--- src/rtl/gci_std_display_vram_responder_if.sv ---
// Display VRAM read bus: requester-side session/read handshake plus the
// memory-controller read port. The responder uses the slave view.
interface gci_std_display_vram_responder_if #(
    parameter int P_MEM_ADDR_N = 19
);
    logic                    iIF_REQ;
    logic                    oIF_ACK;
    logic                    iIF_FINISH;
    logic                    iIF_ENA;
    logic                    oIF_BUSY;
    logic [P_MEM_ADDR_N-1:0] iIF_ADDR;
    logic                    oIF_VALID;
    logic [31:0]             oIF_DATA;
    logic                    oMEM_REQ;
    logic [P_MEM_ADDR_N-1:0] oMEM_ADDR;
    logic                    iMEM_BUSY;
    logic                    iMEM_VALID;
    logic [31:0]             iMEM_DATA;

    modport slave (
        input  iIF_REQ, iIF_FINISH, iIF_ENA, iIF_ADDR,
        input  iMEM_BUSY, iMEM_VALID, iMEM_DATA,
        output oIF_ACK, oIF_BUSY, oIF_VALID, oIF_DATA,
        output oMEM_REQ, oMEM_ADDR
    );

    modport master (
        output iIF_REQ, iIF_FINISH, iIF_ENA, iIF_ADDR,
        output iMEM_BUSY, iMEM_VALID, iMEM_DATA,
        input  oIF_ACK, oIF_BUSY, oIF_VALID, oIF_DATA,
        input  oMEM_REQ, oMEM_ADDR
    );
endinterface

--- src/rtl/gci_std_display_vram_responder.sv ---
// Memory-side responder for the display VRAM read interface. Grants one
// read session at a time, forwards accepted read addresses to the memory
// port through a one-entry request register, and returns in-order memory
// data. After a synchronous flush, reads still in flight at the memory are
// counted down and swallowed before a new session may be granted.
module gci_std_display_vram_responder #(
    parameter int P_MEM_ADDR_N      = 19,
    parameter int P_MAX_OUTSTANDING = 4,
    parameter int P_OUTSTANDING_N   = 3
)(
    input  logic                           iGCI_CLOCK,
    input  logic                           inRESET,
    input  logic                           iRESET_SYNC,
    input  logic                           iARB_LOCK,
    gci_std_display_vram_responder_if.slave bus,
    output logic                           oERR
);
    localparam logic [P_OUTSTANDING_N-1:0] ONE     = P_OUTSTANDING_N'(1);
    localparam logic [P_OUTSTANDING_N-1:0] MAX_OUT = P_OUTSTANDING_N'(P_MAX_OUTSTANDING);

    typedef enum logic [1:0] {ST_IDLE, ST_ACK, ST_SESSION, ST_DRAIN} state_t;

    state_t                      state, state_nxt;
    logic [P_OUTSTANDING_N-1:0]  outstanding, outstanding_nxt;
    logic [P_OUTSTANDING_N-1:0]  discard, discard_dec, discard_load;
    logic [P_OUTSTANDING_N:0]    flush_avail, flush_drop;
    logic                        mem_req;
    logic [P_MEM_ADDR_N-1:0]     mem_addr;
    logic                        if_valid;
    logic [31:0]                 if_data;
    logic                        stalled, busy, accept, issue, fwd, unsol;

    // A request still waiting on the memory blocks new accepts so the
    // single request register is never overwritten while stalled.
    assign stalled = mem_req && bus.iMEM_BUSY;
    assign busy    = (state != ST_SESSION) || (outstanding >= MAX_OUT) || stalled;
    assign accept  = (state == ST_SESSION) && bus.iIF_ENA && !busy && !bus.iIF_FINISH;
    assign issue   = mem_req && !bus.iMEM_BUSY;
    assign fwd     = bus.iMEM_VALID && (discard == '0) && (outstanding != '0);
    assign unsol   = bus.iMEM_VALID && (discard == '0) && (outstanding == '0);

    assign bus.oIF_ACK   = (state == ST_ACK);
    assign bus.oIF_BUSY  = busy;
    assign bus.oIF_VALID = if_valid;
    assign bus.oIF_DATA  = if_data;
    assign bus.oMEM_REQ  = mem_req;
    assign bus.oMEM_ADDR = mem_addr;

    // Outstanding count update and flush bookkeeping. On a flush, every read
    // already handed to the memory (plus any earlier undrained discards) must
    // be swallowed later; the stalled request and a same-cycle return do not.
    always_comb begin
        outstanding_nxt = outstanding;
        if (accept && !fwd)
            outstanding_nxt = outstanding + ONE;
        else if (!accept && fwd)
            outstanding_nxt = outstanding - ONE;
        discard_dec = discard;
        if (bus.iMEM_VALID && (discard != '0))
            discard_dec = discard - ONE;
        flush_avail  = {1'b0, outstanding} + {1'b0, discard_dec};
        flush_drop   = (P_OUTSTANDING_N+1)'(stalled) + (P_OUTSTANDING_N+1)'(fwd);
        discard_load = '0;
        if (flush_avail > flush_drop)
            discard_load = P_OUTSTANDING_N'(flush_avail - flush_drop);
    end

    // Session state register.
    always_ff @(posedge iGCI_CLOCK or negedge inRESET) begin
        if (!inRESET) state <= ST_IDLE;
        else          state <= state_nxt;
    end

    // Session next-state: grant, session, drain of in-flight reads.
    always_comb begin
        state_nxt = state;
        if (iRESET_SYNC) begin
            state_nxt = ST_IDLE;
        end else begin
            case (state)
                ST_IDLE:    if (bus.iIF_REQ && !iARB_LOCK && (discard == '0)) state_nxt = ST_ACK;
                ST_ACK:     state_nxt = ST_SESSION;
                ST_SESSION: if (bus.iIF_FINISH)
                                state_nxt = (outstanding != '0) ? ST_DRAIN : ST_IDLE;
                ST_DRAIN:   if (outstanding_nxt == '0) state_nxt = ST_IDLE;
                default:    state_nxt = ST_IDLE;
            endcase
        end
    end

    // Outstanding and discard counters.
    always_ff @(posedge iGCI_CLOCK or negedge inRESET) begin
        if (!inRESET) begin
            outstanding <= '0;
            discard     <= '0;
        end else if (iRESET_SYNC) begin
            outstanding <= '0;
            discard     <= discard_load;
        end else begin
            outstanding <= outstanding_nxt;
            discard     <= discard_dec;
        end
    end

    // Memory request register: load on accept, hold while stalled, drop on issue.
    always_ff @(posedge iGCI_CLOCK or negedge inRESET) begin
        if (!inRESET) begin
            mem_req  <= 1'b0;
            mem_addr <= '0;
        end else if (iRESET_SYNC) begin
            mem_req  <= 1'b0;
        end else if (accept) begin
            mem_req  <= 1'b1;
            mem_addr <= bus.iIF_ADDR;
        end else if (issue) begin
            mem_req  <= 1'b0;
        end
    end

    // Return path: one-cycle registered forward of solicited memory data.
    always_ff @(posedge iGCI_CLOCK or negedge inRESET) begin
        if (!inRESET) begin
            if_valid <= 1'b0;
            if_data  <= '0;
        end else if (iRESET_SYNC) begin
            if_valid <= 1'b0;
        end else begin
            if_valid <= fwd;
            if (fwd) if_data <= bus.iMEM_DATA;
        end
    end

    // Sticky error on a memory return nobody asked for.
    always_ff @(posedge iGCI_CLOCK or negedge inRESET) begin
        if (!inRESET)         oERR <= 1'b0;
        else if (iRESET_SYNC) oERR <= 1'b0;
        else if (unsol)       oERR <= 1'b1;
    end
endmodule

--- src/flat_wrapper.sv ---
// flat-port wrapper written by rule: the top's interface ports become plain ports
module gci_std_display_vram_responder_flat 
#(
    parameter int P_MEM_ADDR_N      = 19,
    parameter int P_MAX_OUTSTANDING = 4,
    parameter int P_OUTSTANDING_N   = 3
)
  (iGCI_CLOCK, inRESET, iRESET_SYNC, iARB_LOCK, oERR, bus_iIF_REQ, bus_iIF_FINISH, bus_iIF_ENA, bus_iIF_ADDR, bus_iMEM_BUSY, bus_iMEM_VALID, bus_iMEM_DATA, bus_oIF_ACK, bus_oIF_BUSY, bus_oIF_VALID, bus_oIF_DATA, bus_oMEM_REQ, bus_oMEM_ADDR);
  gci_std_display_vram_responder_if #(.P_MEM_ADDR_N(P_MEM_ADDR_N)) bus_i ();
  input  logic iGCI_CLOCK;
  input  logic inRESET;
  input  logic iRESET_SYNC;
  input  logic iARB_LOCK;
  output logic oERR;
  input wire logic [$bits(bus_i.iIF_REQ)-1:0] bus_iIF_REQ;
  input wire logic [$bits(bus_i.iIF_FINISH)-1:0] bus_iIF_FINISH;
  input wire logic [$bits(bus_i.iIF_ENA)-1:0] bus_iIF_ENA;
  input wire logic [$bits(bus_i.iIF_ADDR)-1:0] bus_iIF_ADDR;
  input wire logic [$bits(bus_i.iMEM_BUSY)-1:0] bus_iMEM_BUSY;
  input wire logic [$bits(bus_i.iMEM_VALID)-1:0] bus_iMEM_VALID;
  input wire logic [$bits(bus_i.iMEM_DATA)-1:0] bus_iMEM_DATA;
  output wire logic [$bits(bus_i.oIF_ACK)-1:0] bus_oIF_ACK;
  output wire logic [$bits(bus_i.oIF_BUSY)-1:0] bus_oIF_BUSY;
  output wire logic [$bits(bus_i.oIF_VALID)-1:0] bus_oIF_VALID;
  output wire logic [$bits(bus_i.oIF_DATA)-1:0] bus_oIF_DATA;
  output wire logic [$bits(bus_i.oMEM_REQ)-1:0] bus_oMEM_REQ;
  output wire logic [$bits(bus_i.oMEM_ADDR)-1:0] bus_oMEM_ADDR;
  assign bus_i.iIF_REQ = bus_iIF_REQ;
  assign bus_i.iIF_FINISH = bus_iIF_FINISH;
  assign bus_i.iIF_ENA = bus_iIF_ENA;
  assign bus_i.iIF_ADDR = bus_iIF_ADDR;
  assign bus_i.iMEM_BUSY = bus_iMEM_BUSY;
  assign bus_i.iMEM_VALID = bus_iMEM_VALID;
  assign bus_i.iMEM_DATA = bus_iMEM_DATA;
  assign bus_oIF_ACK = bus_i.oIF_ACK;
  assign bus_oIF_BUSY = bus_i.oIF_BUSY;
  assign bus_oIF_VALID = bus_i.oIF_VALID;
  assign bus_oIF_DATA = bus_i.oIF_DATA;
  assign bus_oMEM_REQ = bus_i.oMEM_REQ;
  assign bus_oMEM_ADDR = bus_i.oMEM_ADDR;
  gci_std_display_vram_responder #(.P_MEM_ADDR_N(P_MEM_ADDR_N), .P_MAX_OUTSTANDING(P_MAX_OUTSTANDING), .P_OUTSTANDING_N(P_OUTSTANDING_N)) u_core (.iGCI_CLOCK(iGCI_CLOCK), .inRESET(inRESET), .iRESET_SYNC(iRESET_SYNC), .iARB_LOCK(iARB_LOCK), .bus(bus_i), .oERR(oERR));
endmodule
--- config.mk ---
export PLATFORM = asap7
export DESIGN_NAME = gci_std_display_vram_responder_flat
export DESIGN_NICKNAME = d
export VERILOG_FILES = /design/src/rtl/gci_std_display_vram_responder_if.sv /design/src/rtl/gci_std_display_vram_responder.sv /design/src/flat_wrapper.sv
export SDC_FILE = /design/constraint.sdc
export NUM_CORES = 1
export LEC_CHECK = 0
export ABC_AREA = 0
export BUFFER_PORTS_ARGS = -buffer_cell BUFx2_ASAP7_75t_R
export CAP_MARGIN = 10
export CORE_MARGIN = 1.2
export CORE_UTILIZATION = 30
export CORNER = TC
export DETAILED_ROUTE_END_ITERATION = 7
export PLACE_DENSITY = 0.51
export SYNTH_ARGS = -nofsm -noshare
export SYNTH_HDL_FRONTEND = slang
export SYNTH_SLANG_ARGS = --single-unit
--- constraint.sdc ---
# times in ps, capacitances in fF
create_clock -name iGCI_CLOCK -period 460 [get_ports iGCI_CLOCK]
set_clock_uncertainty 15 [all_clocks]
set_input_delay 0 -clock iGCI_CLOCK [delete_from_list [all_inputs] [get_ports iGCI_CLOCK]]
set_output_delay 0 -clock iGCI_CLOCK [all_outputs]
set_load 0.5 [all_outputs]
--- asap7_excerpts/config.mk ---
# From asap7/config.mk (excerpt)
# A value set with ?= is a default, which the design's own settings replace.
export DONT_USE_CELLS          = *x1p*_ASAP7* *xp*_ASAP7*
export DONT_USE_CELLS          += SDF* ICG*
export IO_PLACER_H             ?= M4
export IO_PLACER_V             ?= M5
export MIN_ROUTING_LAYER       ?= M2
export MIN_CLK_ROUTING_LAYER   ?= M4
export MAX_ROUTING_LAYER       ?= M7
--- asap7_excerpts/tech.lef ---
# From asap7/lef/asap7_tech_1x_201209.lef (excerpt)
LAYER M2
  TYPE ROUTING ;
  DIRECTION HORIZONTAL ;
  WIDTH 0.018 ;
  PITCH 0.045 0.036 ;
END M2
LAYER M3
  TYPE ROUTING ;
  DIRECTION VERTICAL ;
  PITCH 0.036 ;
  WIDTH 0.018 ;
END M3
LAYER M4
  TYPE ROUTING ;
  DIRECTION HORIZONTAL ;
  PITCH 0.048 ;
  WIDTH 0.024 ;
END M4
LAYER M5
  TYPE ROUTING ;
  DIRECTION VERTICAL ;
  PITCH 0.048 ;
  WIDTH 0.024 ;
END M5
LAYER M6
  TYPE ROUTING ;
  DIRECTION HORIZONTAL ;
  PITCH 0.064 ;
  WIDTH 0.032 ;
END M6
LAYER M7
  TYPE ROUTING ;
  DIRECTION VERTICAL ;
  PITCH 0.064 ;
  WIDTH 0.032 ;
  TYPE ROUTING ;
  DIRECTION VERTICAL ;
END M7
# From asap7/lef/asap7sc7p5t_28_R_1x_220121a.lef (excerpt)
SITE asap7sc7p5t
  CLASS CORE ;
  SIZE 0.054 BY 0.270 ;
END asap7sc7p5t
--- asap7_excerpts/setRC.tcl ---
# From asap7/setRC.tcl (excerpt)
# kohm/um and fF/um, for estimates until the routed wires are extracted.
set_layer_rc -layer M2 -resistance 4.62311E-02 -capacitance 1.84542E-01
set_layer_rc -layer M3 -resistance 3.63251E-02 -capacitance 1.53955E-01
set_layer_rc -layer M4 -resistance 2.03083E-02 -capacitance 1.89434E-01
set_layer_rc -layer M5 -resistance 1.93005E-02 -capacitance 1.71593E-01
set_layer_rc -layer M6 -resistance 1.18619E-02 -capacitance 1.76146E-01
set_layer_rc -layer M7 -resistance 1.25311E-02 -capacitance 1.47030E-01
set_wire_rc -signal -resistance 3.23151E-02 -capacitance 1.73323E-01
set_wire_rc -clock -resistance 5.13971E-02 -capacitance 1.44549E-01
--- asap7_excerpts/cells.lib ---
/* Excerpt of the cell library that the flow read, with its values unchanged. Cells: for some kinds
   of gate, the type with the most instances after synthesis of run 1. It also covers part of the
   worst setup path after layout of run 1. Some of that path's arcs have their delay table, with
   only the index points near the path's slews and loads. Where several tables fit an arc's edges,
   the slowest sets its delay; tables that set no delay on this path are left out. All files have
   the units and conditions of the first. Everything else is left out. */
/* asap7/lib/NLDM/asap7sc7p5t_AO_RVT_TT_nldm_211120.lib.gz */
library (asap7sc7p5t_AO_RVT_TT_nldm_211120) {
  delay_model : table_lookup;
  capacitive_load_unit (1,ff);
  leakage_power_unit : "1pW";
  time_unit : "1ps";
  voltage_unit : "1V";
  input_threshold_pct_fall : 50;
  input_threshold_pct_rise : 50;
  nom_temperature : 25;
  nom_voltage : 0.7;
  output_threshold_pct_fall : 50;
  output_threshold_pct_rise : 50;
  slew_lower_threshold_pct_fall : 10;
  slew_lower_threshold_pct_rise : 10;
  slew_upper_threshold_pct_fall : 90;
  slew_upper_threshold_pct_rise : 90;
  operating_conditions (PVT_0P7V_25C) {
    process : 1;
    temperature : 25;
    voltage : 0.7;
  }
  cell (AO21x1_ASAP7_75t_R) {
    area : 0.08748;
    leakage_power () {
      value : 121.333;
    }
    pin (Y) {
      direction : output;
      function : "(A1 * A2) + (B)";
    }
    pin (A1) {
      direction : input;
      capacitance : 0.556025;
    }
    pin (A2) {
      direction : input;
      capacitance : 0.57002;
    }
    pin (B) {
      direction : input;
      capacitance : 0.570737;
    }
  }
}
/* asap7/lib/NLDM/asap7sc7p5t_INVBUF_RVT_TT_nldm_220122.lib.gz */
library (asap7sc7p5t_INVBUF_RVT_TT_nldm_211120) {
  lu_table_template (delay_template_7x7_x1) {
    variable_1 : input_net_transition;
    variable_2 : total_output_net_capacitance;
  }
  cell (BUFx3_ASAP7_75t_R) {
    area : 0.08748;
    pin (Y) {
      direction : output;
      function : "A";
      timing () {
        related_pin : "A";
        timing_sense : positive_unate;
        timing_type : combinational;
        cell_fall (delay_template_7x7_x1) {
          index_1 ("10, 20, 40");
          index_2 ("1.44, 2.88, 5.76");
          values ( \
            "18.3329, 20.5664, 24.3236", \
            "22.0225, 24.2364, 27.9728", \
            "28.2286, 30.5576, 34.4179" \
          );
        }
      }
    }
    pin (A) {
      direction : input;
      capacitance : 0.62959;
    }
  }
  cell (BUFx6f_ASAP7_75t_R) {
    area : 0.1458;
    leakage_power () {
      value : 409.272;
    }
    pin (Y) {
      direction : output;
      function : "A";
    }
    pin (A) {
      direction : input;
      capacitance : 1.20287;
    }
  }
  cell (INVx1_ASAP7_75t_R) {
    area : 0.04374;
    leakage_power () {
      value : 51.1588;
    }
    pin (Y) {
      direction : output;
      function : "!A";
    }
    pin (A) {
      direction : input;
      capacitance : 0.619928;
    }
  }
}
/* asap7/lib/NLDM/asap7sc7p5t_OA_RVT_TT_nldm_211120.lib.gz */
library (asap7sc7p5t_OA_RVT_TT_nldm_211120) {
  lu_table_template (delay_template_7x7_x1) {
    variable_1 : input_net_transition;
    variable_2 : total_output_net_capacitance;
  }
  cell (OA211x2_ASAP7_75t_R) {
    area : 0.11664;
    pin (Y) {
      direction : output;
      function : "(A1 * B * C) + (A2 * B * C)";
      timing () {
        related_pin : "B";
        timing_sense : positive_unate;
        timing_type : combinational;
        when : "(A1 * !A2 * C)";
        cell_rise (delay_template_7x7_x1) {
          index_1 ("5, 10, 20");
          index_2 ("1.44, 2.88");
          values ( \
            "26.8818, 31.0281", \
            "28.1596, 32.3016", \
            "30.5514, 34.6914" \
          );
        }
      }
    }
    pin (A1) {
      direction : input;
      capacitance : 0.488092;
    }
    pin (A2) {
      direction : input;
      capacitance : 0.516908;
    }
    pin (B) {
      direction : input;
      capacitance : 0.393812;
    }
    pin (C) {
      direction : input;
      capacitance : 0.404454;
    }
  }
}
/* asap7/lib/NLDM/asap7sc7p5t_SEQ_RVT_TT_nldm_220123.lib */
library (asap7sc7p5t_SEQ_RVT_TT_nldm_220123) {
  cell (DFFASRHQNx1_ASAP7_75t_R) {
    area : 0.37908;
    leakage_power () {
      value : 288.555;
    }
    pin (QN) {
      direction : output;
      function : "IQN";
    }
    pin (CLK) {
      direction : input;
      capacitance : 0.462899;
    }
    pin (D) {
      direction : input;
      capacitance : 0.561679;
    }
    pin (RESETN) {
      direction : input;
      capacitance : 0.73979;
    }
    pin (SETN) {
      direction : input;
      capacitance : 1.07945;
    }
    ff (IQN,IQNN) {
      clear : "!SETN";
      clocked_on : "CLK";
      next_state : "!D";
      preset : "!RESETN";
    }
  }
}
/* asap7/lib/NLDM/asap7sc7p5t_SIMPLE_RVT_TT_nldm_211120.lib.gz */
library (asap7sc7p5t_SIMPLE_RVT_TT_nldm_211120) {
  lu_table_template (delay_template_7x7_x1) {
    variable_1 : input_net_transition;
    variable_2 : total_output_net_capacitance;
  }
  cell (FAx1_ASAP7_75t_R) {
    area : 0.20412;
    pin (CON) {
      direction : output;
      function : "(!A * !B) + (!A * !CI) + (!B * !CI)";
    }
    pin (SN) {
      direction : output;
      function : "(A * B * !CI) + (A * !B * CI) + (!A * B * CI) + (!A * !B * !CI)";
      timing () {
        related_pin : "CON";
        timing_sense : negative_unate;
        timing_type : combinational_fall;
        when : "(A * B * !CI)";
        cell_fall (delay_template_7x7_x1) {
          index_1 ("40, 80, 160");
          index_2 ("0.72, 1.44");
          values ( \
            "18.2866, 23.1746", \
            "23.8213, 30.5483", \
            "30.8099, 39.9598" \
          );
        }
      }
    }
    pin (A) {
      direction : input;
      capacitance : 1.82696;
    }
    pin (B) {
      direction : input;
      capacitance : 1.99671;
    }
    pin (CI) {
      direction : input;
      capacitance : 1.49446;
    }
  }
  cell (NAND2x1_ASAP7_75t_R) {
    area : 0.08748;
    pin (Y) {
      direction : output;
      function : "(!A) + (!B)";
      timing () {
        related_pin : "A";
        timing_sense : negative_unate;
        timing_type : combinational;
        cell_rise (delay_template_7x7_x1) {
          index_1 ("20, 40, 80");
          index_2 ("0.72, 1.44");
          values ( \
            "15.7507, 18.7545", \
            "21.3315, 25.3203", \
            "29.1912, 34.8475" \
          );
        }
      }
    }
    pin (A) {
      direction : input;
      capacitance : 0.990183;
    }
    pin (B) {
      direction : input;
      capacitance : 0.990331;
    }
  }
  cell (NOR2x1_ASAP7_75t_R) {
    area : 0.08748;
    leakage_power () {
      value : 82.0628;
    }
    pin (Y) {
      direction : output;
      function : "(!A * !B)";
    }
    pin (A) {
      direction : input;
      capacitance : 1.00136;
    }
    pin (B) {
      direction : input;
      capacitance : 1.01718;
    }
  }
}
The excerpt's cells in the synthesized netlist of run 1
Cells by type: INVx1 (count 63, area of all instances 2.756 µm²); DFFASRHQNx1 (count 62, area of all instances 23.503 µm²); AO21x1 (count 56, area of all instances 4.899 µm²); NOR2x1 (count 54, area of all instances 4.724 µm²); BUFx6f (count 8, area of all instances 1.166 µm²); NAND2x1 (count 8, area of all instances 0.700 µm²); OA211x2 (count 4, area of all instances 0.467 µm²); BUFx3 (count 4, area of all instances 0.350 µm²); FAx1 (count 2, area of all instances 0.408 µm²); types not in the excerpt (26) (count 57, area of all instances 6.955 µm²); all cells (count 318, area of all instances 45.927 µm²).

Cell delays on the worst setup path of the routed design of run 1
With extracted wires. A load is pins plus wire; the timer also models wire resistance, so a delay can differ from the table's value at that load.

Kind: register -> register. Launch clock arrival: 61.1 ps.

Arc by arc: DFFASRHQNx1 (timing arc CLK->QN, edge in and out rise->fall, wire delay to the input 0.0 ps, input transition 21.1 ps, fanout 5, output load 4.45 fF, cell delay 79.8 ps, arrival at the output 141.0 ps); NAND2x1 (timing arc A->Y, edge in and out fall->rise, wire delay to the input 0.2 ps, input transition 50.5 ps, fanout 1, output load 0.60 fF, cell delay 22.6 ps, arrival at the output 163.8 ps); AO21x1 (timing arc A2->Y, edge in and out rise->rise, wire delay to the input 0.0 ps, input transition 21.9 ps, fanout 4, output load 4.23 fF, cell delay 36.0 ps, arrival at the output 199.8 ps); NAND2x1 (timing arc B->Y, edge in and out rise->fall, wire delay to the input 0.6 ps, input transition 42.6 ps, fanout 1, output load 2.07 fF, cell delay 19.9 ps, arrival at the output 220.3 ps); FAx1 (timing arc B->CON, edge in and out fall->rise, wire delay to the input 0.1 ps, input transition 24.1 ps, fanout 3, output load 2.35 fF, cell delay 39.5 ps, arrival at the output 260.0 ps); FAx1 (timing arc CON->SN, edge in and out rise->fall, wire delay to the input 0.0 ps, input transition 68.6 ps, fanout 1, output load 0.72 fF, cell delay 22.2 ps, arrival at the output 282.2 ps); BUFx3 (timing arc A->Y, edge in and out fall->fall, wire delay to the input 0.1 ps, input transition 38.1 ps, fanout 2, output load 3.03 fF, cell delay 30.1 ps, arrival at the output 312.4 ps); FAx1 (timing arc B->CON, edge in and out fall->rise, wire delay to the input 0.2 ps, input transition 12.5 ps, fanout 2, output load 1.65 fF, cell delay 30.3 ps, arrival at the output 342.9 ps); XNOR2x2 (timing arc A->Y, edge in and out rise->fall, wire delay to the input 0.1 ps, input transition 47.9 ps, fanout 2, output load 1.87 fF, cell delay 45.5 ps, arrival at the output 388.5 ps); NAND3x1 (timing arc C->Y, edge in and out fall->rise, wire delay to the input 0.1 ps, input transition 13.8 ps, fanout 1, output load 0.66 fF, cell delay 17.1 ps, arrival at the output 405.7 ps); OA21x2 (timing arc B->Y, edge in and out rise->rise, wire delay to the input 0.1 ps, input transition 20.0 ps, fanout 1, output load 0.43 fF, cell delay 22.6 ps, arrival at the output 428.4 ps); OA211x2 (timing arc B->Y, edge in and out rise->rise, wire delay to the input 0.0 ps, input transition 8.8 ps, fanout 1, output load 0.63 fF, cell delay 25.5 ps, arrival at the output 454.0 ps).

Arrival time: 454.0 ps. Data required time: 491.9 ps. Path slack: 37.9 ps.

==> results, run 1 <==
- In the global route stage, overall resource usage came out at 6.08%.
- Routability-driven placement finished with a final weighted congestion of 0.509.
- After clock tree synthesis, the clock-pin slew on the worst setup and hold paths is 22 ps.
- The core occupancy in the finished layout is 50.7%.
- In this run the critical register-to-register path is launched from u_core.discard[1]$_DFF_PN0_.
- The number of nets in the layout is 777.
- The count of cell types in the netlist is 35.
- In the routed layout, each cell is associated on average with a via count of 5.14.
- Tracing the worst setup path back leads to its startpoint at u_core.discard[1]$_DFF_PN0_.
- After layout, the worst setup slack is 37.9 ps.
- Before antenna repair, the detailed router went through 4 iterations.
- The share of synthesized area in the top cell type comes to 51.2%.
- The flip-flop cell with the highest count after synthesis is DFFASRHQNx1.
- Of the cells placed in the final design, the portion with a size suffix greater than 1 is 54.7%.
- The final-report hold violation count is 0.
- The worst hold path passes through 5 cells.
- Counting cells, the worst reg-to-reg path comes to 10.
- Summed over all layers, the global routing overflow is 0.
- After the first detailed-routing iteration, the DRC count stood at 60.
- The worst setup path is launched from a flip-flop.
- The static leakage power is 54.6 nW.
- The highest ir drop seen on vdd is 0.00254 V.
- The pre-CTS setup slack is -5.42 ps.
- The H-tree generated during clock tree synthesis spans 3 levels.
- The flow ran to the end, and the final reports show no timing, DRC or antenna violations.
- The maximum fanout along the worst path is 5.
- The DRC violations left is 0.
- In this run the power density over the cells is 11900 nW/um^2.
- Counting along the longest clock path gives a buffer depth of 2.
- After layout, the design draws a total of 0.904 mW.
- The total CTS buffers is 9.
- After synthesis, the mean cell area works out to 0.144 um^2.
- The number of setup violations in the final report is 0.
- The synthesized design contains 62 register bits.
- Data on the critical path is required at its endpoint by 492 ps.
- The worst hold path startpoint is iRESET_SYNC.
- The post-synthesis async set-or-reset flop share is 100%.
- For this configuration, the core starts out at a cell density of 30.7%.
- The number of clock sinks is 62.
- The clock network latency to the later pin of the worst-skew pair is 61 ps.
- In this run the tightest slew margin relative to its limit is 61.5%.
- The sum of routed wire length over all layers is 1170 um.
- Ranked by total cell area, the synthesized netlist is headed by DFFASRHQNx1 (51%), AO21x1 (11%), NOR2x1 (10%).
- For hold timing, the worst endpoint is u_core.oERR$_DFFE_PN0P_.
- Setup slack on the worst reg-to-reg path comes out at 38 ps.
- The detailed-route via count is 4161.
- For this run, the top clock speed supported by timing is 2370 MHz.
- The initialized floorplan defines 45 standard-cell rows.
- The final count of pins violating max slew is 0.
- The I/O pin count is 116.
- The die outline width is 14.8 um.
- After synthesis, the most frequently instantiated cells are INVx1 (63), DFFASRHQNx1 (62), AO21x1 (56).
- The share of synthesized area occupied by flip-flops and latches is 51.2%.
- The critical path is of the flip-flop to flip-flop type.
- At the pin with the least slew margin, the transition time is 123 ps.
- The reg-to-reg endpoint is u_core.discard[2]$_DFF_PN0_.
- The combined area of all synthesized cells is 45.9 um^2.
- The class of the most critical hold timing path is primary input to flip-flop.
- Compared with the post-synthesis result, the final layout area differs by 65.0%.
- In this run the vertical extent of the chip is 14.8 um.
- The first-pass GRT wire length is 1700 um.
- By instance count, the leading cell after synthesis is INVx1.
- The count of buffers added on input and output ports is 115.
- The portion of the clock cycle consumed by the worst path in the final layout is 91.8%.
- Setup repair after global routing left no endpoint under its margin.
- In this run the clock root is driven by a BUFx4.
- TritonCTS built the clock tree.
- The total of cells resized after clock tree synthesis is 0.
- The routed wirelength normalized by instance count is 1.44 um.
- At the worst endpoint, the arrival time is 454 ps.
- The sort of element at the end of the critical path is a flip-flop.
- The cell accounting for the most synthesized area is DFFASRHQNx1.
- The count of nets left with antenna violations once routing finished came out at 0.
- 0 antenna diodes ended up in the layout.
- Summed over all nets, the half-perimeter wirelength after detailed placement is 746 um.
- After technology mapping, the gate count stands at 318.
- Entering global routing, the biggest net connects 38 pins.
- The via count of the first global-routing pass is 3775.
- The number of max-cap violations is 0.
- The floorplan die area is 218 um^2.
- The core region is 150 um^2.
- For the finished layout, the period the worst path requires is 422 ps.
- The count of synthesis-stage warnings from yosys is 1.
## cells in the final DEF, fill, tap and decap left out
cell type	n
BUFx2	335
INVx1	63
DFFASRHQNx1	62
TIEHIx1	62
AO21x1	56
NOR2x1	54
BUFx4	9
NAND2x1	8
XNOR2x2	7
OA21x2	7
BUFx3	7
AND2x2	6
OA211x2	4
INVx2	3
OR3x1	3
AO221x1	3
AND4x1	3
INVx4	3
AND4x2	2
OR2x2	2
NAND3x1	2
AOI21x1	2
FAx1	2
INVx3	2
NAND3x2	1
NAND2x2	1
AO31x2	1
AOI211x1	1
NOR3x1	1
AND3x1	1
XOR2x2	1
OR4x1	1
OA31x2	1
AND5x1	1
AO32x1	1
BUFx8	1
BUFx6f	1
## report_power, final
part | internal, mW | leakage (nW) | switching, mW
clock network | 0.0492 | 1.84 | 0.0614
registers | 0.267 | 11.0 | 0.0584
logic | 0.290 | 41.8 | 0.178
## critical path, stage by stage (launching register included)
cell and delay, ps:
DFFASRHQNx1 80, NAND2x1 23, AO21x1 36, NAND2x1 20, FAx1 62, BUFx3 30, FAx1 30, XNOR2x2 46
NAND3x1 17, OA21x2 23, OA211x2 26
## flip-flops by register name (all words and copies together), names as in the netlist
register	flops
u_core.oERR	1
u_core.bus.oIF_VALID	1
u_core.state	2
u_core.outstanding	3
u_core.discard	3
u_core.bus.oMEM_REQ	1
u_core.bus.oMEM_ADDR	19
u_core.bus.oIF_DATA	32
## how the worst max path moves through the flow
stage	depth (start not counted)	endpoint	slack [ps]
4_1_cts	10	u_core.discard[2]$_DFF_PN0_	39
5_1_grt	10	u_core.discard[2]$_DFF_PN0_	25
6_report	10	u_core.discard[2]$_DFF_PN0_	38
2_1_floorplan	9	u_core.discard[2]$_DFF_PN0_	25
3_3_place_gp	9	u_core.discard[2]$_DFF_PN0_	4
3_5_place_dp	9	u_core.discard[2]$_DFF_PN0_	-5
## layer usage
layer / vias to the layer above / wire length, um / global-route usage, %
M1: 1714 / - / -
M2: 2192 / 445 / 12.9
M3: 200 / 540 / 11.5
M4: 55 / 126 / 3.03
M5: 0 / 53 / 2.51
M6: 0 / 0 / 0
M7: - / 0 / 0
## per-stage QoR
step	TNS [ps]	instance area (um^2)	hold WS, ps	instances
floorplan	0	48.6	-36.2	379
global placement	0	58.1	7.60	573
detailed placement	-5.42	58.1	7.78	573
CTS	0	68.6	-59.5	712
global route	0	75.8	4.49	810
finish	0	75.8	5.06	810
## final cells by class
cell class                      instances  area [um^2]
Clock buffer                           11         1.17
Clock inverter                          5        0.408
Fill cell                             750         73.8
Inverter                               66         2.93
Multi-Input combinational cell        172         17.3
Sequential cell                        62         23.5
Tap cell                               90         2.62
Tie cell                               62         2.71
Timing Repair Buffer                  342         25.1
## cell families (layout without fill, tap and decap cells)
group | after synthesis | after routing | share of synthesized area [%]
AOI/OAI and AO/OA | 76 | 76 | 16.3
xor gates and xnor gates | 8 | 8 | 2.79
adders and majority gates | 2 | 2 | 0.889
buffers and inverters | 83 | 424 | 11.0
DFF | 62 | 62 | 51.2
other | 1 | 62 | 0.0952
and+or+nand+nor | 86 | 86 | 17.7
## repair_timing
item / in CTS / in global routing
endpoints found under the hold margin: 85 / 60
hold buffers: 121 / 98
setup buffers: 2 / 0
endpoints found under the setup margin: 1 / 0
Note: power is estimated with default switching activity, not from simulation.
==> run 2: changes to the inputs <==
--- a/config.mk
+++ b/config.mk
@@ -8,11 +8,13 @@
 export ABC_AREA = 0
 export BUFFER_PORTS_ARGS = -buffer_cell BUFx2_ASAP7_75t_R
 export CAP_MARGIN = 10
+export CORE_ASPECT_RATIO = 1.5
 export CORE_MARGIN = 1.2
 export CORE_UTILIZATION = 30
 export CORNER = TC
 export DETAILED_ROUTE_END_ITERATION = 7
 export PLACE_DENSITY = 0.51
+export SLEW_MARGIN = 20
 export SYNTH_ARGS = -nofsm -noshare
 export SYNTH_HDL_FRONTEND = slang
 export SYNTH_SLANG_ARGS = --single-unit
==> run 2 against run 1 <==
Compared with the run above:
- wire length increased by 1.8%
- cell count up 2.8%
- final area up 1.2%
- highest routed layer unchanged
- largest power group unchanged
- clock power up 4%
==> results, run 2 (same netlist as run 1, synthesis figures left out) <==
- The via count of the first global-routing pass is 3918 (+3.8%).
- Setup repair after global routing left no endpoint under its margin.
- The post-route minimum period came to 423 ps (+1.22 ps).
- The share of cells above drive strength 1 came to 54.9% (+0.19 points).
- The core footprint is 149 um^2 (-0.29%).
- The static leakage power is 55.1 nW (+0.94%).
- The total non-filler cell area in the finished layout is 76.7 um^2 (+1.2%).
- The portion of the clock cycle consumed by the worst path in the final layout is 92.0% (+0.26 points).
- The maximum fanout along the worst path came to 5 (unchanged).
- The startpoint identified for the worst hold timing path is bus_iIF_ADDR[1].
- The worst reg2reg path depth is 10 (unchanged).
- STA classifies the critical path startpoint as a flip-flop.
- The number of nets in the layout is 780 (+0.39%).
- The number of setup violations in the final report is 0 (unchanged).
- The arrival time of the worst setup path is 455 ps (about the same).
- The M3 wirelength from detailed routing came to 628 um (+16%).
- The overall overflow remaining after global route was 0 (unchanged).
- The required time at the worst-slack endpoint is 492 ps (about the same).
- The largest net degree at the start of global routing came to 38 (unchanged).
- The standard-cell row count is 55 (+22%).
- The number of max-cap violations is 0 (unchanged).
- The count of nets left with antenna violations after detail routing was 0 (unchanged).
- The routed wirelength normalized by instance count is 1.42 um (-1.0%).
- TritonCTS built the clock tree.
- The sort of element at the end of the critical path is a flip-flop.
- The total of buffers placed on input and output ports was 115 (unchanged).
- The initial standard-cell utilization of the core is 30.8% (+0.090 points).
- The instance area after placement is 58.7 um^2 (+1.2%).
- The routed wire length on M4 was 100 um (-21%).
- The total of cells resized after clock tree synthesis was 0 (unchanged).
- The die outline width is 12.5 um (-15%).
- The first-iteration detailed-routing DRC count is 73 (+22%).
- The total routed wire length on the M2 layer came to 406 um (-8.8%).
- The floorplan die area was 219 um^2 (+0.57%).
- The internal reg-to-reg setup slack came to 37 ps (about the same).
- The number of clock sinks is 62 (unchanged).
- The core occupancy in the finished layout is 51.4% (+0.74 points).
- The transition time at the pin with the least slew margin came to 165 ps (+41.7 ps).
- The tightest min-delay check is of the primary input to flip-flop type.
- The hold-critical path depth is 6 (+1).
- The tree is rooted in a BUFx4.
- The critical setup path kind is flip-flop to flip-flop.
- The clock network latency to the later pin of the worst-skew pair is 61 ps (about the same).
- In the layout the commonest cells are BUFx2 (338), INVx1 (63), DFFASRHQNx1 (62), TIEHIx1 (62), AO21x1 (56).
- The I/O pin count is 116 (unchanged).
- Leaving out fill and tap cells, the most frequent cell in the layout is BUFx2.
- The endpoint identified for the worst register-to-register timing path is u_core.discard[2]$_DFF_PN0_.
- The worst hold path terminates at u_core.bus.oMEM_ADDR[1]$_DFFE_PN0P_.
- The die boundary height came to 17.6 um (+19%).
- The total CTS buffers is 9 (unchanged).
- The number of flip-flops under the largest register name is 32 (unchanged).
- The final count of pins violating max slew is 0 (unchanged).
- Compared with the post-synthesis result, the final layout area differs by 66.9%.
- The number of iterations in the first detailed-routing pass is 4 (unchanged).
- The clock transition at the registers of the reported paths is 24 ps (+2 ps).
- The detailed placer's ending HPWL was 774 um (+3.9%).
- The total global routing track utilization is 6.04% (-0.039 points).
- The final setup TNS is 0 ps (unchanged).
- The count of inserted antenna diode cells is 0 (unchanged).
- The final weighted congestion in routability-driven placement is 0.525 (+3.1%).
- The maximum number of buffers from clock root to sink was 2 (unchanged).
- The run finished with clean final reports.
- The detailed-route via count is 4271 (+2.6%).
- The final setup slack of the worst path is 36.6 ps (-1.22 ps).
- The sum of routed wire length over all layers is 1190 um (+1.8%).
- In this run the critical register-to-register path is launched from u_core.discard[1]$_DFF_PN0_.
- The number of H-tree levels is 3 (unchanged).
- The DRC violations left is 0 (unchanged).
- The tightest slew margin relative to the limit came to 48.5% (-13 points).
- The power density normalized to cell area came to 11900 nW/um^2 (-0.38%).
- The mean number of vias per cell came to 5.13 (-0.19%).
- The highest ir drop seen on vdd is 0.00330 V (+30%).
- The first-pass GRT wire length came to 1720 um (+1.2%).
- The total power after layout is 0.911 mW (+0.77%).
- The final-report hold violation count is 0 (unchanged).
- The maximum clock frequency is 2360 MHz (-0.29%).
- The pre-CTS setup slack came to -11.0 ps (-5.54 ps).
run 2: cell count changes in the layout (fill, tap and decap cells not counted):
cell	before	now
BUFx8	1	0
INVx4	3	0
INVx6	0	1
BUFx2	335	338
INVx5	0	1
BUFx10	0	1
BUFx3	7	8
run 2: timing repair:
action	in CTS	in global routing
hold buffers	123	98
setup buffers	2	0
hold endpoints to repair	96	96
endpoints found under the setup margin	1	0
run 2: area by class of cell:
cell class | count | area (um^2)
Sequential cell | 62 | 23.5
Multi-Input combinational cell | 172 | 17.3
Inverter | 66 | 2.93
Tie cell | 62 | 2.71
Clock buffer | 12 | 1.27
Tap cell | 110 | 3.21
Timing Repair Buffer | 345 | 25.3
Clock inverter | 4 | 0.365
Fill cell | 831 | 72.5
run 2: where the power goes:
| part | total, mW | switching [mW] | internal [mW] |
|---|---|---|---|
| Sequential | 0.325 | 0.0582 | 0.267 |
| Clock | 0.115 | 0.0621 | 0.0530 |
| Combinational | 0.470 | 0.179 | 0.291 |
run 2: critical path, cell delays in order, from the launching register on:
cell	delay [ps]
DFFASRHQNx1	80
NAND2x1	23
AO21x1	35
NAND2x1	19
FAx1	64
BUFx3	30
FAx1	32
XNOR2x2	46
NAND3x1	17
OA21x2	23
OA211x2	25
run 2: metal layers:
metal	vias to the layer above	global-route usage [%]	part of all wire, %
M2	2268	11.8	34
M1	1720	-	-
M3	222	13.0	53
M6	0	0	0
M5	0	2.01	4.2
M4	61	2.54	8.4
M7	-	0	0
run 2: how the worst max path moves through the flow:
stage,start,endpoint,slack (ps),cells past startpoint
floorplan,u_core.discard[0]$_DFF_PN0_,u_core.discard[2]$_DFF_PN0_,25,9
global placement,u_core.discard[0]$_DFF_PN0_,u_core.discard[2]$_DFF_PN0_,3,9
detailed placement,u_core.discard[0]$_DFF_PN0_,u_core.discard[2]$_DFF_PN0_,-11,9
CTS,u_core.discard[1]$_DFF_PN0_,u_core.discard[2]$_DFF_PN0_,35,10
global route,u_core.discard[1]$_DFF_PN0_,u_core.discard[2]$_DFF_PN0_,19,10
finish,u_core.discard[1]$_DFF_PN0_,u_core.discard[2]$_DFF_PN0_,37,10
run 2: through the flow:
| stage | instances | hold WS [ps] |
|---|---|---|
| 2_1_floorplan | 379 | -36.2 |
| 3_3_place_gp | 594 | 9.67 |
| 3_5_place_dp | 594 | 9.77 |
| 4_1_cts | 735 | -57.7 |
| 5_1_grt | 833 | 3.74 |
| 6_report | 833 | 7.60 |
==> run 3: changes to the inputs <==
--- a/config.mk
+++ b/config.mk
@@ -10,10 +10,10 @@
 export CAP_MARGIN = 10
 export CORE_ASPECT_RATIO = 1.5
 export CORE_MARGIN = 1.2
-export CORE_UTILIZATION = 30
+export CORE_UTILIZATION = 40
 export CORNER = TC
 export DETAILED_ROUTE_END_ITERATION = 7
-export PLACE_DENSITY = 0.51
+export PLACE_DENSITY = 0.64
 export SLEW_MARGIN = 20
 export SYNTH_ARGS = -nofsm -noshare
 export SYNTH_HDL_FRONTEND = slang
==> run 3 against run 2 <==
Compared with the run above:
- global-route usage increased by 1.6 points
- critical path type unchanged
- final area decreased by 0.74%
- register-to-register slack got worse by 8 ps
- core utilization increased by 16 points
==> results, run 3 (same netlist as run 1, synthesis figures left out) <==
- The count of nets left with antenna violations after detail routing was 0 (unchanged).
- The post-route minimum period is 431 ps (+7.87 ps).
- The number of flip-flops under the largest register name is 32 (unchanged).
- The top cell types in the final layout, fill and taps aside, are BUFx2 (335), INVx1 (63), DFFASRHQNx1 (62), TIEHIx1 (62), AO21x1 (56).
- The number of iterations in the first detailed-routing pass is 4 (unchanged).
- The number of nets in the layout is 776 (-0.51%).
- The number of H-tree levels is 3 (unchanged).
- The sequential standard cell area is 23.5 um^2 (unchanged).
- The overall overflow remaining after global route is 0 (unchanged).
- The total non-filler cell area in the finished layout came to 76.1 um^2 (-0.74%).
- The mean number of vias per cell is 5.15 (+0.49%).
- The final count of pins violating max slew is 0 (unchanged).
- The number of max-cap violations is 0 (unchanged).
- The path class of the tightest hold or removal check is primary input to asynchronous set/reset pin.
- The transition time at the pin with the least slew margin came to 129 ps (-36.1 ps).
- The run finished with clean final reports.
- The routed wirelength normalized by instance count is 1.46 um (+2.5%).
- Setup repair after global routing left no endpoint under its margin.
- The sum of routed wire length over all layers is 1190 um (+0.25%).
- The I/O pin count is 116 (unchanged).
- The final-report hold violation count is 0 (unchanged).
- The static leakage power is 54.8 nW (-0.63%).
- Relative to the synthesized area, the layout overhead comes to 65.7%.
- The via count of the first global-routing pass was 3809 (-2.8%).
- The fill cell instance count of the final layout came to 531 (-36%).
- The first-iteration detailed-routing DRC count is 133 (+82%).
- Leaving out fill and tap cells, the most frequent cell in the layout is BUFx2.
- The clock network latency to the later pin of the worst-skew pair is 62 ps (about the same).
- The total global routing track utilization was 7.69% (+1.6 points).
- The total of buffers placed on input and output ports is 115 (unchanged).
- The initial standard-cell utilization of the core is 40.8% (+10 points).
- The element type at the critical path start is a flip-flop.
- The clock transition at the registers of the reported paths came to 22 ps (-2 ps).
- The maximum fanout along the worst path is 5 (unchanged).
- The worst setup path is of the flip-flop to flip-flop kind.
- The power density normalized to cell area is 12100 nW/um^2 (+1.6%).
- TritonCTS built the clock tree.
- The portion of the clock cycle consumed by the worst path in the final layout is 93.7% (+1.7 points).
- The share of cells above drive strength 1 was 54.7% (-0.25 points).
- The total CTS buffers is 9 (unchanged).
- The maximum clock frequency was 2320 MHz (-1.8%).
- The clock root buffer is BUFx4.
- The tightest slew margin relative to the limit came to 59.8% (+11 points).
- The detailed-route via count is 4199 (-1.7%).
- The die outline width is 11.1 um (-11%).
- The highest ir drop seen on vdd is 0.00283 V (-14%).
- The number of clock sinks came to 62 (unchanged).
- The post-route worst hold slack is 1.81 ps (-5.80 ps).
- The required time at the worst-slack endpoint was 490 ps (-2 ps).
- The largest net degree at the start of global routing is 65 (+71%).
- The DRC violations left was 0 (unchanged).
- The instance area after placement is 58.2 um^2 (-0.99%).
- The die boundary height was 15.5 um (-12%).
- The core footprint is 113 um^2 (-24%).
- The floorplan die area was 173 um^2 (-21%).
- The number of setup violations in the final report is 0 (unchanged).
- STA classifies the critical path endpoint as a flip-flop.
- The arrival time of the worst setup path came to 461 ps (+6 ps).
- The total area of multi-input combinational cells is 17.3 um^2 (unchanged).
- The first-pass GRT wire length is 1720 um (-0.41%).
- The detailed placer's ending HPWL was 721 um (-6.9%).
- The final weighted congestion in routability-driven placement is 0.532 (+1.2%).
- The standard-cell row count was 48 (-13%).
- The count of inserted antenna diode cells is 0 (unchanged).
- The maximum number of buffers from clock root to sink came to 2 (unchanged).
run 3: repair_timing:
action / 4_1_cts / 5_1_grt
setup endpoints to repair: 1 / 0
setup buffers: 1 / 0
resized for setup: 0 / 0
hold buffers: 121 / 99
hold endpoints to repair: 87 / 60
run 3: stage by stage:
| step | total power, mW | setup TNS, ps | setup slack [ps] | std cells | util, % |
|---|---|---|---|---|---|
| floorplan | 0.578 | 0 | 25.2 | 379 | - |
| CTS | 0.885 | 0 | 29.6 | 716 | 61.1 |
| finish | 0.918 | 0 | 28.8 | 815 | 67.5 |
| detailed placement | 0.687 | -13.7 | -13.7 | 578 | 51.6 |
| global route | 0.957 | 0 | 14.7 | 815 | 67.5 |
| global placement | 0.682 | 0 | 4.30 | 578 | 51.6 |
run 3: power by group:
| part | total (mW) | internal, mW | switching (mW) | leakage [nW] |
|---|---|---|---|---|
| Sequential | 0.326 | 0.267 | 0.0586 | 11.0 |
| Combinational | 0.469 | 0.288 | 0.181 | 41.5 |
| Clock | 0.124 | 0.0626 | 0.0611 | 2.24 |
run 3: final cells by class:
class | count | area share, %
Timing Repair Buffer | 341 | 32.9
Tap cell | 96 | 3.68
Tie cell | 62 | 3.56
Inverter | 66 | 3.85
Multi-Input combinational cell | 172 | 22.8
Clock inverter | 4 | 0.441
Sequential cell | 62 | 30.9
Clock buffer | 12 | 1.94
run 3: final timing paths:
kind	to	depth (start not counted)	startpoint	slack, ps
hold reg to reg	u_core.bus.oIF_DATA[30]$_DFFE_PN0P_	2	u_core.bus.oIF_DATA[30]$_DFFE_PN0P_	57
setup / recovery	u_core.discard[2]$_DFF_PN0_	10	u_core.discard[1]$_DFF_PN0_	29
min in group iGCI_CLOCK	u_core.bus.oIF_DATA[0]$_DFFE_PN0P_	6	bus_iMEM_DATA[0]	7
setup reg to reg	u_core.discard[2]$_DFF_PN0_	10	u_core.discard[1]$_DFF_PN0_	29
max in group asynchronous	u_core.bus.oMEM_ADDR[2]$_DFFE_PN0P_	5	inRESET	384
hold / removal	u_core.bus.oMEM_ADDR[8]$_DFFE_PN0P_	5	inRESET	2
run 3: layer usage:
layer,wire [um],part of all wire [%],global-route usage (%),up-vias
M1,-,-,-,1712
M2,397,33,15.3,2198
M3,620,52,15.9,220
M4,97,8.2,2.87,69
M5,73,6.1,3.48,0
M6,0,0,0,0
M7,0,0,0,-
run 3: worst max-delay path, stage by stage, from the launching register on:
cell and delay [ps]:
DFFASRHQNx1 79, NAND2x1 23, AO21x1 36, NAND2x1 20, FAx1 65, BUFx3 31, FAx1 33, XNOR2x2 46
NAND3x1 17, OA21x2 23, OA211x2 26
